## config.mk

```make
export PLATFORM = asap7
export DESIGN_NAME = froc_test_sequencer
export DESIGN_NICKNAME = d
export VERILOG_FILES = /design/src/rtl/froc_test_sequencer.sv
export SDC_FILE = /design/constraint.sdc
export NUM_CORES = 1
export LEC_CHECK = 0
export ABC_AREA = 0
export BUFFER_PORTS_ARGS = -buffer_cell BUFx4_ASAP7_75t_R
export CORE_UTILIZATION = 50
export CORNER = TC
export DETAILED_ROUTE_END_ITERATION = 7
export GPL_TIMING_DRIVEN = 0
export PLACE_DENSITY_LB_ADDON = 0.2
export SYNTH_ARGS = -nofsm -noshare
export SYNTH_HDL_FRONTEND = slang
export SYNTH_SLANG_ARGS = --single-unit
```

## constraint.sdc

```tcl
# times in ps, capacitances in fF
create_clock -name CLK -period 680 [get_ports CLK]
set_clock_uncertainty 5 [all_clocks]
set_input_delay 136 -clock CLK [delete_from_list [all_inputs] [get_ports CLK]]
set_output_delay 136 -clock CLK [all_outputs]
set_load 2 [all_outputs]
```

## src/rtl/froc_test_sequencer.sv

```systemverilog
// Run-protocol sequencer for the FRoC circuit under test: start pulse, timed run windows
// separated by forced reset phases, and error accounting with the cycle of the first error.
module froc_test_sequencer #(
   parameter int RUN_CYCLES   = 64,
   parameter int RESET_CYCLES = 4,
   parameter int ITERATIONS   = 16,
   parameter int CNT_W        = 16,
   parameter int CYC_W        = 32,
   parameter int IT_W         = $clog2(ITERATIONS + 1)
) (
   input  logic             CLK,
   input  logic             reset,
   input  logic             go,
   input  logic             abort,
   input  logic             dut_error,
   output logic             start,
   output logic             dut_reset,
   output logic             running,
   output logic             done,
   output logic             aborted,
   output logic [IT_W-1:0]  iteration,
   output logic [CNT_W-1:0] error_count,
   output logic             first_error_valid,
   output logic [CYC_W-1:0] first_error_cycle
);

   localparam int WIN_W = $clog2(RUN_CYCLES + 1);
   localparam int RST_W = $clog2(RESET_CYCLES + 1);
   localparam logic [WIN_W-1:0] WIN_LAST = WIN_W'(RUN_CYCLES - 1);
   localparam logic [RST_W-1:0] RST_LAST = RST_W'(RESET_CYCLES - 1);
   localparam logic [IT_W-1:0]  IT_LAST  = IT_W'(ITERATIONS - 1);

   typedef enum logic [2:0] {IDLE, START, RUN, RSTPH, DONE} state_t;

   state_t           state;
   logic [CYC_W-1:0] cycle_count;
   logic [WIN_W-1:0] window_count;
   logic [RST_W-1:0] reset_count;

   // Output flags are set on the transition into each state so they track state without decode glitches.
   always_ff @(posedge CLK) begin
      if (reset) begin
         state             <= IDLE;
         start             <= 1'b0;
         dut_reset         <= 1'b0;
         running           <= 1'b0;
         done              <= 1'b0;
         aborted           <= 1'b0;
         iteration         <= '0;
         error_count       <= '0;
         first_error_valid <= 1'b0;
         first_error_cycle <= '0;
         cycle_count       <= '0;
         window_count      <= '0;
         reset_count       <= '0;
      end else begin
         start <= 1'b0;
         case (state)
            IDLE: begin
               if (go) begin
                  state             <= START;
                  start             <= 1'b1;
                  aborted           <= 1'b0;
                  iteration         <= '0;
                  error_count       <= '0;
                  first_error_valid <= 1'b0;
                  first_error_cycle <= '0;
                  cycle_count       <= '0;
                  window_count      <= '0;
               end
            end
            START: begin
               if (abort) begin
                  state   <= DONE;
                  done    <= 1'b1;
                  aborted <= 1'b1;
               end else begin
                  state   <= RUN;
                  running <= 1'b1;
               end
            end
            RUN: begin
               if (dut_error) begin
                  if (error_count != '1) begin
                     error_count <= error_count + CNT_W'(1);
                  end
                  if (!first_error_valid) begin
                     first_error_valid <= 1'b1;
                     first_error_cycle <= cycle_count;
                  end
               end
               cycle_count  <= cycle_count + CYC_W'(1);
               window_count <= window_count + WIN_W'(1);
               if (abort || (window_count == WIN_LAST && iteration == IT_LAST)) begin
                  state   <= DONE;
                  running <= 1'b0;
                  done    <= 1'b1;
                  aborted <= abort;
               end else if (window_count == WIN_LAST) begin
                  state       <= RSTPH;
                  running     <= 1'b0;
                  dut_reset   <= 1'b1;
                  reset_count <= '0;
               end
            end
            RSTPH: begin
               // Abort wins over the phase exit, so an aborted phase leaves iteration untouched.
               if (abort) begin
                  state     <= DONE;
                  dut_reset <= 1'b0;
                  done      <= 1'b1;
                  aborted   <= 1'b1;
               end else if (reset_count == RST_LAST) begin
                  state        <= RUN;
                  dut_reset    <= 1'b0;
                  running      <= 1'b1;
                  iteration    <= iteration + IT_W'(1);
                  window_count <= '0;
               end else begin
                  reset_count <= reset_count + RST_W'(1);
               end
            end
            DONE: begin
               if (!go) begin
                  state <= IDLE;
                  done  <= 1'b0;
               end
            end
            default: state <= IDLE;
         endcase
      end
   end

endmodule

```

==> summary.txt, run 1 <==
Outcome
  • Outcome: completed

Power and ir drop
  • Lkg Pwr: 0.0897 uW
  • Final Power: 394 uW
  • P_sw: 114 uW
  • Power Dens Cells: 4320 nW/um^2
  • Reg power frac: 0.479
  • Pint: 280 uW
  • Clock power share: 0.302
  • Switching portion of total power: 0.289
  • Combinational Power Share: 0.219
  • VDD IR-drop max: 1580 uV

Global routing
  • GRT Overall Usage: 0.0888
  • Largest net degree at the start of global routing: 16
  • Congestion Overflow GR: 0
  • Wire length of the first global-routing pass: 2.50 mm
  • Vias in the first global route: 5470

Logic synthesis
  • Sequential area share after synthesis: 0.379
  • Syn nets: 628
  • Top_reg_cell synth: DFFHQNx1
  • Adder-cell share of the synthesized area: 0
  • Synth Warn #: 1
  • Post-synth cell types: 36
  • FFs w/ async S/R, synth: 0
  • Compound-cell area share of the yosys netlist: 0.226
  • Main combinational cell family by area after synthesis: simple AND/OR/NAND/NOR gates
  • Area fraction in and, or, nand and nor cells after synthesis: 0.283
  • Post-Syn Instances: 623
  • Synthesized flop and latch total: 104
  • Synth Area per Inst: 0.128 sq um
  • Syn Std Cell Area: 80.0 sq um
  • XOR/XNOR share of the synthesized area: 0.0140

Placement
  • Port bufs: 62
  • Dpl hpwl: 1.14 mm
  • Routability cong.: 0.532

Setup path
  • Worst reg2reg startpoint: cycle_count[10]
  • Worst path max stage delay: 70 ps
  • CP required: 539 ps
  • Crit path kind: register to output port
  • Critical path endpoint category: output port
  • Crit Reg-Reg Endpoint: cycle_count[21]
  • Buf+Inv Stages, Crit Path: 2
  • Setup crit end: error_count[9]
  • WP data arrival: 201 ps
  • Cell-by-cell listing of the critical path: INVx1, BUFx4
  • Critical Path Source: error_count[9]
  • CP top delay family: flip-flops
  • Reg2reg path depth: 6
  • Crit. path cell count: 2
  • R2R setup slack: 362 ps
  • Slowest stage cell, crit path: DFFHQNx1
  • Crit start category: register
  • Critical path peak fanout: 5

Routing
  • Drt wl/cell: 1.95 um
  • DR vias: 5758
  • 1st-pass router iterations: 4
  • Top Layer Used: M5
  • Antenna Nets Post-Route: 0
  • Final wirelength: 1.54 mm
  • Drt via density: 7.27
  • M3 wire length: 786 um
  • Wl on M2: 600 um
  • Drt drc: 0
  • Starting DRT DRC Count: 98
  • DR WL M4: 110 um

Clock tree
  • Reg clk slew, reported paths: 30 ps
  • Setup Buffers After CTS: 0
  • Worst-case clock buffer depth: 2
  • H-tree depth: 3
  • Root Buffer: BUFx4
  • Clock tree sinks: 104
  • # resized after CTS: 0
  • Worst skew pair latency: 67 ps
  • Num CTS Buffers: 9
  • CTS tree: built
  • Hold buffers post-CTS: 0

STA
  • Worst slew pin tran: 80.3 ps
  • Final setup vio count: 0
  • Setup TNS: 0 ps
  • Fmax achieved: 2.92 GHz
  • Final Max Tran Viols: 0
  • Period minus WS final: 342 ps
  • Worst slew margin: 0.749
  • RSZ-0062 raised after global routing: no
  • Tcrit/Tclk final: 0.503
  • Hold Vio Cnt, Final: 0

Die
  • Core area: 156 sq um
  • Die ar.: 215 sq um
  • # IOs: 64
  • DIE WIDTH: 14.7 um
  • Starting Density: 0.512
  • Die H: 14.7 um
  • Row count: 46

Hold path
  • Hold Crit Class: register to register

Layout
  • Ant. Diodes: 0
  • Final net count: 701
  • Syn-to-layout area delta: 13.9%
  • Share of layout cells above drive strength 1: 0.343

Flow run
  • Max Cap Viol: 0
## state kept, by name, indices dropped and copies added (netlist names)
name               flops
aborted                1
cycle_count           32
done                   1
dut_reset              1
error_count           16
first_error_cycle     32
first_error_valid      1
iteration              5
reset_count            3
running                1
start                  1
state                  3
window_count           7
## layout by cell type (no fill, tap or decap), types with 9 or more instances in the layout
master      n
NOR2x1     21
INVx1      91
BUFx2      24
OR5x1      15
OA211x2     9
DFFHQNx1  104
OR4x1      31
AND2x2     48
OA21x2     24
NAND2x1    25
BUFx3      18
AND3x1     40
OAI21x1    11
OAI22x1    33
AO21x1     18
OR2x2      12
BUFx4      71
AOI21x1    10
OR3x1      29
## area by class of cell
type	instances	area, sq um
timing repair buffer	62	6.33
multi-input combinational	383	41.9
fill	796	65.1
inverter	91	3.98
clock buffer	15	2.11
buffer	45	3.82
tap	92	2.68
sequential	104	30.3
## worst min-delay path by stage
stage,depth (start not counted),end,start
after floorplan,1,error_count[6],error_count[6]
after global placement,1,error_count[6],error_count[6]
after detailed placement,1,error_count[6],error_count[6]
after CTS,1,error_count[6],error_count[6]
after global routing,1,error_count[6],error_count[6]
final,1,error_count[6],error_count[6]
## synth_stat cells, types with 11 or more instances
| master | count | area share |
|---|---|---|
| DFFHQNx1 | 104 | 0.38 |
| INVx1 | 91 | 0.050 |
| AND2x2 | 48 | 0.052 |
| AND3x1 | 40 | 0.044 |
| OAI22x1 | 33 | 0.060 |
| OR4x1 | 31 | 0.040 |
| OR3x1 | 29 | 0.032 |
| NAND2x1 | 25 | 0.027 |
| OA21x2 | 24 | 0.031 |
| BUFx2 | 22 | 0.020 |
| NOR2x1 | 21 | 0.023 |
| AO21x1 | 18 | 0.020 |
| BUFx3 | 18 | 0.020 |
| OR5x1 | 15 | 0.022 |
| OR2x2 | 12 | 0.013 |
| OAI21x1 | 11 | 0.016 |
## logic make-up after synthesis
kind of cell	after synthesis
AO/OA/AOI/OAI	136
AND/OR/NAND/NOR	240
buffers and inverters	136
flip-flops	104
XOR/XNOR	7
## worst reg2reg max path, delay by kind of cell, from the launching register on
kind / cells / stage delay, ps
flops: 1 / 77
simple gates: 4 / 158
xor+xnor: 1 / 35
buf+inv: 1 / 32
## power groups by stage
stage	combinational, uW	clock, uW	sequential [uW]
final	86.2	119	189
after global routing	89.5	125	189
after CTS	86.4	120	189
after detailed placement	86.3	0	197
after global placement	85.6	0	197
after floorplan	72.0	0	197
## stage by stage
step | area, sq um | setup slack (ps) | utilization | cells | hold slack [ps]
after detailed placement | 89.0 | 299 | 0.570 | 777 | 49.3
after CTS | 91.2 | 337 | 0.583 | 792 | 48.7
after global placement | 89.0 | 301 | 0.570 | 777 | 48.8
after global routing | 91.2 | 329 | 0.583 | 792 | 51.1
after floorplan | 80.0 | 344 | - | 623 | 47.3
final | 91.2 | 338 | 0.583 | 792 | 48.0
## metal layers
layer	up-vias	track usage
M7	-	0
M6	0	0
M5	0	0.0250
M4	47	0.0242
M3	265	0.187
M2	3142	0.194
M1	2304	-
Note: power is estimated with default switching activity, not from simulation.
==> run 2, diff against run 1 <==
- clock period: 680 -> 310 ps (I/O delays scaled with it)
==> summary.txt, run 2 (same netlist as run 1, synthesis figures left out) <==
Setup path
  • Crit path kind: register to register
  • Critical path endpoint category: register
  • CP required: 360 ps (-179 ps)
  • Crit start category: register
  • Critical path peak fanout: 10 (+5)
  • WP data arrival: 356 ps (+155 ps)

Routing
  • Drt via density: 7.22 (-0.68%)
  • Drt drc: 0 (unchanged)
  • M3 wire length: 791 um (+0.64%)
  • Antenna Nets Post-Route: 0 (unchanged)
  • Drt wl/cell: 1.92 um (-1.3%)
  • Final wirelength: 1.54 mm (about the same)
  • DR vias: 5798 (+0.69%)
  • Starting DRT DRC Count: 120 (+22%)
  • DR WL M4: 120 um (+9.1%)
  • 1st-pass router iterations: 3 (-1)
  • Wl on M2: 587 um (-2.2%)

Layout
  • Share of layout cells above drive strength 1: 0.356 (+0.0130)
  • Most frequent cells in the layout: 103 x DFFHQNx1, 91 x INVx1, 71 x BUFx4
  • Biggest regs: cycle_count (32), first_error_cycle (32), error_count (16)
  • Final Cell Area: 92.2 sq um (+1.2%)
  • Syn-to-layout area delta: 15.2%
  • Number of fill cells: 790 (-0.75%)
  • Final net count: 712 (+1.6%)
  • Ant. Diodes: 0 (unchanged)
  • Most common cell after layout, fill and taps aside: DFFHQNx1
  • Final Core Density: 0.590 (+0.00690)

Global routing
  • Wire length of the first global-routing pass: 2.50 mm (+0.24%)
  • Congestion Overflow GR: 0 (unchanged)
  • Vias in the first global route: 5484 (+0.26%)
  • Largest net degree at the start of global routing: 16 (unchanged)
  • GRT Overall Usage: 0.0890 (+0.000164)

STA
  • Fmax achieved: 3.27 GHz
  • Worst slew pin tran: 79.7 ps (-0.617 ps)
  • Final Max Tran Viols: 0 (unchanged)
  • Tcrit/Tclk final: 0.987
  • Worst slew margin: 0.751 (+0.00193)
  • PnR worst setup slack: 3.89 ps (-334 ps)
  • RSZ-0062 raised after global routing: yes
  • Hold slack: 43.0 ps (-5.05 ps)
  • Period minus WS final: 306 ps
  • Final setup vio count: 0 (unchanged)
  • Hold Vio Cnt, Final: 0 (unchanged)

Die
  • Die ar.: 215 sq um (unchanged)
  • Die H: 14.7 um (unchanged)
  • Row count: 46 (unchanged)
  • DIE WIDTH: 14.7 um (unchanged)
  • Core area: 156 sq um (unchanged)
  • # IOs: 64 (unchanged)
  • Starting Density: 0.512 (unchanged)

Clock tree
  • Num CTS Buffers: 9 (unchanged)
  • H-tree depth: 3 (unchanged)
  • Clock tree sinks: 104 (unchanged)
  • Root Buffer: BUFx4
  • Hold buffers post-CTS: 0 (unchanged)
  • Worst-case clock buffer depth: 2 (unchanged)
  • CTS tree: built
  • Reg clk slew, reported paths: 29 ps (about the same)
  • Worst skew pair latency: 66 ps (about the same)

Flow run
  • Max Cap Viol: 0 (unchanged)

Power and ir drop
  • Lkg Pwr: 0.0921 uW (+2.7%)
  • Power Dens Cells: 9400 nW/um^2 (+120%)
  • Final Power: 867 uW (+120%)
  • VDD IR-drop max: 3490 uV (+120%)

Placement
  • Port bufs: 62 (unchanged)
  • Post-DP Area: 89.0 sq um (unchanged)
  • Dpl hpwl: 1.14 mm (unchanged)
  • Routability cong.: 0.532 (unchanged)
  • Post-Place Setup Slack: -2.66 ps (-302 ps)

Hold path
  • Hold Crit Class: input pin to register

Outcome
  • Outcome: completed
-- run 2: changes by cell type in the layout (fill, tap and decap cells not counted) --
cell,delta
DFFHQNx2,+1
DFFHQNx1,-1
BUFx4f,+1
NAND2x2,+1
BUFx3,+11
BUFx2,-1
NAND2x1,-1
-- run 2: path summary, 6_finish.rpt --
check	from	to	slack (ps)	depth (start not counted)
worst max-delay path	state[1]	first_error_cycle[8]	4	9
worst max register to register	state[1]	first_error_cycle[8]	4	9
worst min register to register	error_count[6]	error_count[6]	48	1
worst min-delay path	reset	error_count[8]	43	3
-- run 2: timing repair --
| action | in CTS | in global routing |
|---|---|---|
| setup buffers | 3 | 8 |
| setup endpoints to repair | 4 | 27 |
| resized for setup | 2 | 2 |
| pin swaps | 0 | 3 |
-- run 2: worst max-delay path, stage by stage (launching register included) --
cell and delay (ps):
DFFHQNx1 53, BUFx3 28, INVx1 17, BUFx6f 24, AND3x1 25, BUFx3 25, NAND2x1 27, BUFx3 43
OAI22x1 19, AND2x2 23
-- run 2: per-stage QoR --
stage	setup TNS [ps]	std cells
detailed placement	-6.85	777
global route	-37.4	803
finish	0	803
CTS	0	795
floorplan	0	623
global placement	-3.74	777
-- run 2: cell type report --
type	count	area (sq um)	area share
buffer	45	3.86	0.0419
sequential	104	30.3	0.329
inverter	91	3.98	0.0432
tap	92	2.68	0.0291
multi-input combinational	383	42.0	0.455
timing repair buffer	73	7.29	0.0790
clock buffer	15	2.11	0.0229
-- run 2: power by group --
group	switching, uW	total, uW	internal (uW)
clock network	128	260	131
registers	4.63	414	410
logic	118	193	75.5
total	251	867	617
-- run 2: layer usage --
| metal | vias up | global-route usage | share of wire |
|---|---|---|---|
| M1 | 2326 | - | - |
| M2 | 3138 | 0.194 | 0.38 |
| M3 | 289 | 0.188 | 0.51 |
| M4 | 45 | 0.0242 | 0.078 |
| M5 | 0 | 0.0250 | 0.028 |
| M6 | 0 | 0 | 0 |
| M7 | - | 0 | 0 |
==> run 3, diff against run 2 <==
- PLACE_DENSITY: unset -> 0.8
- PLACE_DENSITY_LB_ADDON: 0.2 -> unset
- RECOVER_POWER: unset -> 100
==> summary.txt, run 3 (same netlist as run 1, synthesis figures left out) <==
Outcome
  • Outcome: completed

Setup path
  • CP top delay family: simple AND/OR/NAND/NOR gates
  • Reg2reg path depth: 6 (-3)
  • CP required: 362 ps (+2 ps)
  • Crit path kind: register to register
  • WP data arrival: 357 ps (about the same)
  • Critical path endpoint category: register
  • Critical path peak fanout: 8 (-2)
  • R2R setup slack: 4 ps (about the same)
  • Buf+Inv Stages, Crit Path: 1 (-4)
  • Cell-by-cell listing of the critical path: OR5x1, BUFx3, OR5x1, OR4x1, XOR2x2, AND2x2
  • Crit Reg-Reg Endpoint: cycle_count[21]
  • Crit start category: register
  • Worst path max stage delay: 67 ps (+14 ps)
  • Most used cell, CP: OR5x1
  • Worst reg2reg startpoint: cycle_count[14]
  • Slowest stage cell, crit path: DFFHQNx1

Clock tree
  • Worst-case clock buffer depth: 2 (unchanged)
  • Num CTS Buffers: 9 (unchanged)
  • Root Buffer: BUFx4
  • CTS tree: built
  • H-tree depth: 3 (unchanged)
  • Clock tree sinks: 104 (unchanged)
  • Worst skew pair latency: 69 ps (+3 ps)
  • Reg clk slew, reported paths: 32 ps (+3 ps)

Hold path
  • Hold Path Cell Cnt: 3 (unchanged)
  • Hold Path Sink: error_count[8]
  • HP Start: reset
  • Hold Crit Class: input pin to register

Flow run
  • Max Cap Viol: 0 (unchanged)

Placement
  • Post-Place Setup Slack: -3.77 ps (-1.11 ps)
  • Routability cong.: 0.518 (-2.6%)
  • Dpl hpwl: 1.14 mm (+0.29%)
  • Post-DP Area: 89.0 sq um (unchanged)
  • Placed cells: 777 (unchanged)
  • Port bufs: 62 (unchanged)

Die
  • Starting Density: 0.512 (unchanged)
  • Row count: 46 (unchanged)
  • Die H: 14.7 um (unchanged)
  • DIE WIDTH: 14.7 um (unchanged)
  • Die ar.: 215 sq um (unchanged)
  • Core area: 156 sq um (unchanged)
  • # IOs: 64 (unchanged)

STA
  • Hold Vio Cnt, Final: 0 (unchanged)
  • Fmax achieved: 3.27 GHz (+0.13%)
  • RSZ-0062 raised after global routing: yes
  • Final Max Tran Viols: 0 (unchanged)
  • Worst slew margin: 0.749 (-0.00166)
  • Worst slew pin tran: 80.2 ps (+0.531 ps)
  • Period minus WS final: 306 ps (-0.409 ps)
  • Setup TNS: 0 ps (unchanged)
  • PnR worst setup slack: 4.30 ps (+0.409 ps)
  • Tcrit/Tclk final: 0.986 (-0.00132)
  • Final setup vio count: 0 (unchanged)
  • Hold slack: 38.5 ps (-4.51 ps)

Power and ir drop
  • Lkg Pwr: 0.0935 uW (+1.5%)
  • VDD IR-drop max: 3440 uV (-1.4%)
  • Power Dens Cells: 9650 nW/um^2 (+2.7%)

Layout
  • Share of layout cells above drive strength 1: 0.359 (+0.00310)
  • Final net count: 716 (+0.56%)
  • Ant. Diodes: 0 (unchanged)
  • Biggest regs: cycle_count (32), first_error_cycle (32), error_count (16)
  • Syn-to-layout area delta: 16.2%
  • Final Cell Area: 93.0 sq um (+0.85%)
  • Number of fill cells: 780 (-1.3%)
  • Most common cell after layout, fill and taps aside: DFFHQNx1
  • Most frequent cells in the layout: 104 x DFFHQNx1, 91 x INVx1, 71 x BUFx4
  • Non-filler cells, final: 808 (+0.62%)

Routing
  • Drt wl/cell: 1.91 um (-0.55%)
  • 1st-pass router iterations: 4 (+1)
  • Antenna Nets Post-Route: 0 (unchanged)
  • Drt via density: 7.18 (-0.62%)
  • Final wirelength: 1.54 mm (about the same)
  • Drt drc: 0 (unchanged)
  • Starting DRT DRC Count: 168 (+40%)
  • DR vias: 5798 (unchanged)

Global routing
  • Wire length of the first global-routing pass: 2.47 mm (-1.4%)
  • Vias in the first global route: 5324 (-2.9%)
  • Congestion Overflow GR: 0 (unchanged)
  • Largest net degree at the start of global routing: 18 (+2)
  • GRT Overall Usage: 0.0878 (-0.00122)
## run 3: cell count changes in the layout (fill, tap and decap cells not counted), sizes merged
cell  previous run  this run
BUF            133       135
INV             91        94
## run 3: how the worst max path moves through the flow
stage               cells after the start                   end       startpoint  slack [ps]
floorplan                               6       cycle_count[21]  cycle_count[10]           9
global placement                        6       cycle_count[21]  cycle_count[10]          -2
detailed placement                      7       cycle_count[30]         state[0]          -4
CTS                                     7       error_count[12]         state[0]        0.08
global route                            9  first_error_cycle[0]         state[1]          -3
finish                                  6       cycle_count[21]  cycle_count[14]           4
## run 3: repair_timing
item,4_1_cts,5_1_grt
setup buffers,1,14
hold buffers,0,0
pin swaps,0,1
setup endpoints to repair,4,28
resized for setup,3,8
## run 3: final cells by class
class	instances	area (sq um)	area share
Sequential cell	104	30.3	0.326
Buffer	45	3.97	0.0426
Timing Repair Buffer	77	7.64	0.0821
Multi-Input combinational cell	383	42.0	0.452
Clock buffer	13	2.11	0.0227
Inverter	91	3.98	0.0428
Tap cell	92	2.68	0.0288
Clock inverter	3	0.292	0.00313
## run 3: power breakdown
group	switching, uW	leakage [uW]	total, uW	internal [uW]
clock	141	0.00331	282	142
sequential	4.42	0.0228	414	410
combinational	120	0.0674	202	81.4
total	265	0.0935	898	633
## run 3: tightest hold or removal path: stages
cell     delay, ps
BUFx2           26
OR5x1           29
NAND3x1         10
## run 3: through the flow
stage               utilization  total power, uW
floorplan                     -              590
global placement          0.570              619
detailed placement        0.570              622
CTS                       0.586              889
global route              0.595              919
finish                    0.595              898
## run 3: routing by layer
metal,wire (um),track usage
M3,792,0.184
M2,586,0.194
M5,35,0.0233
M6,0,0
M7,0,0
M4,128,0.0235
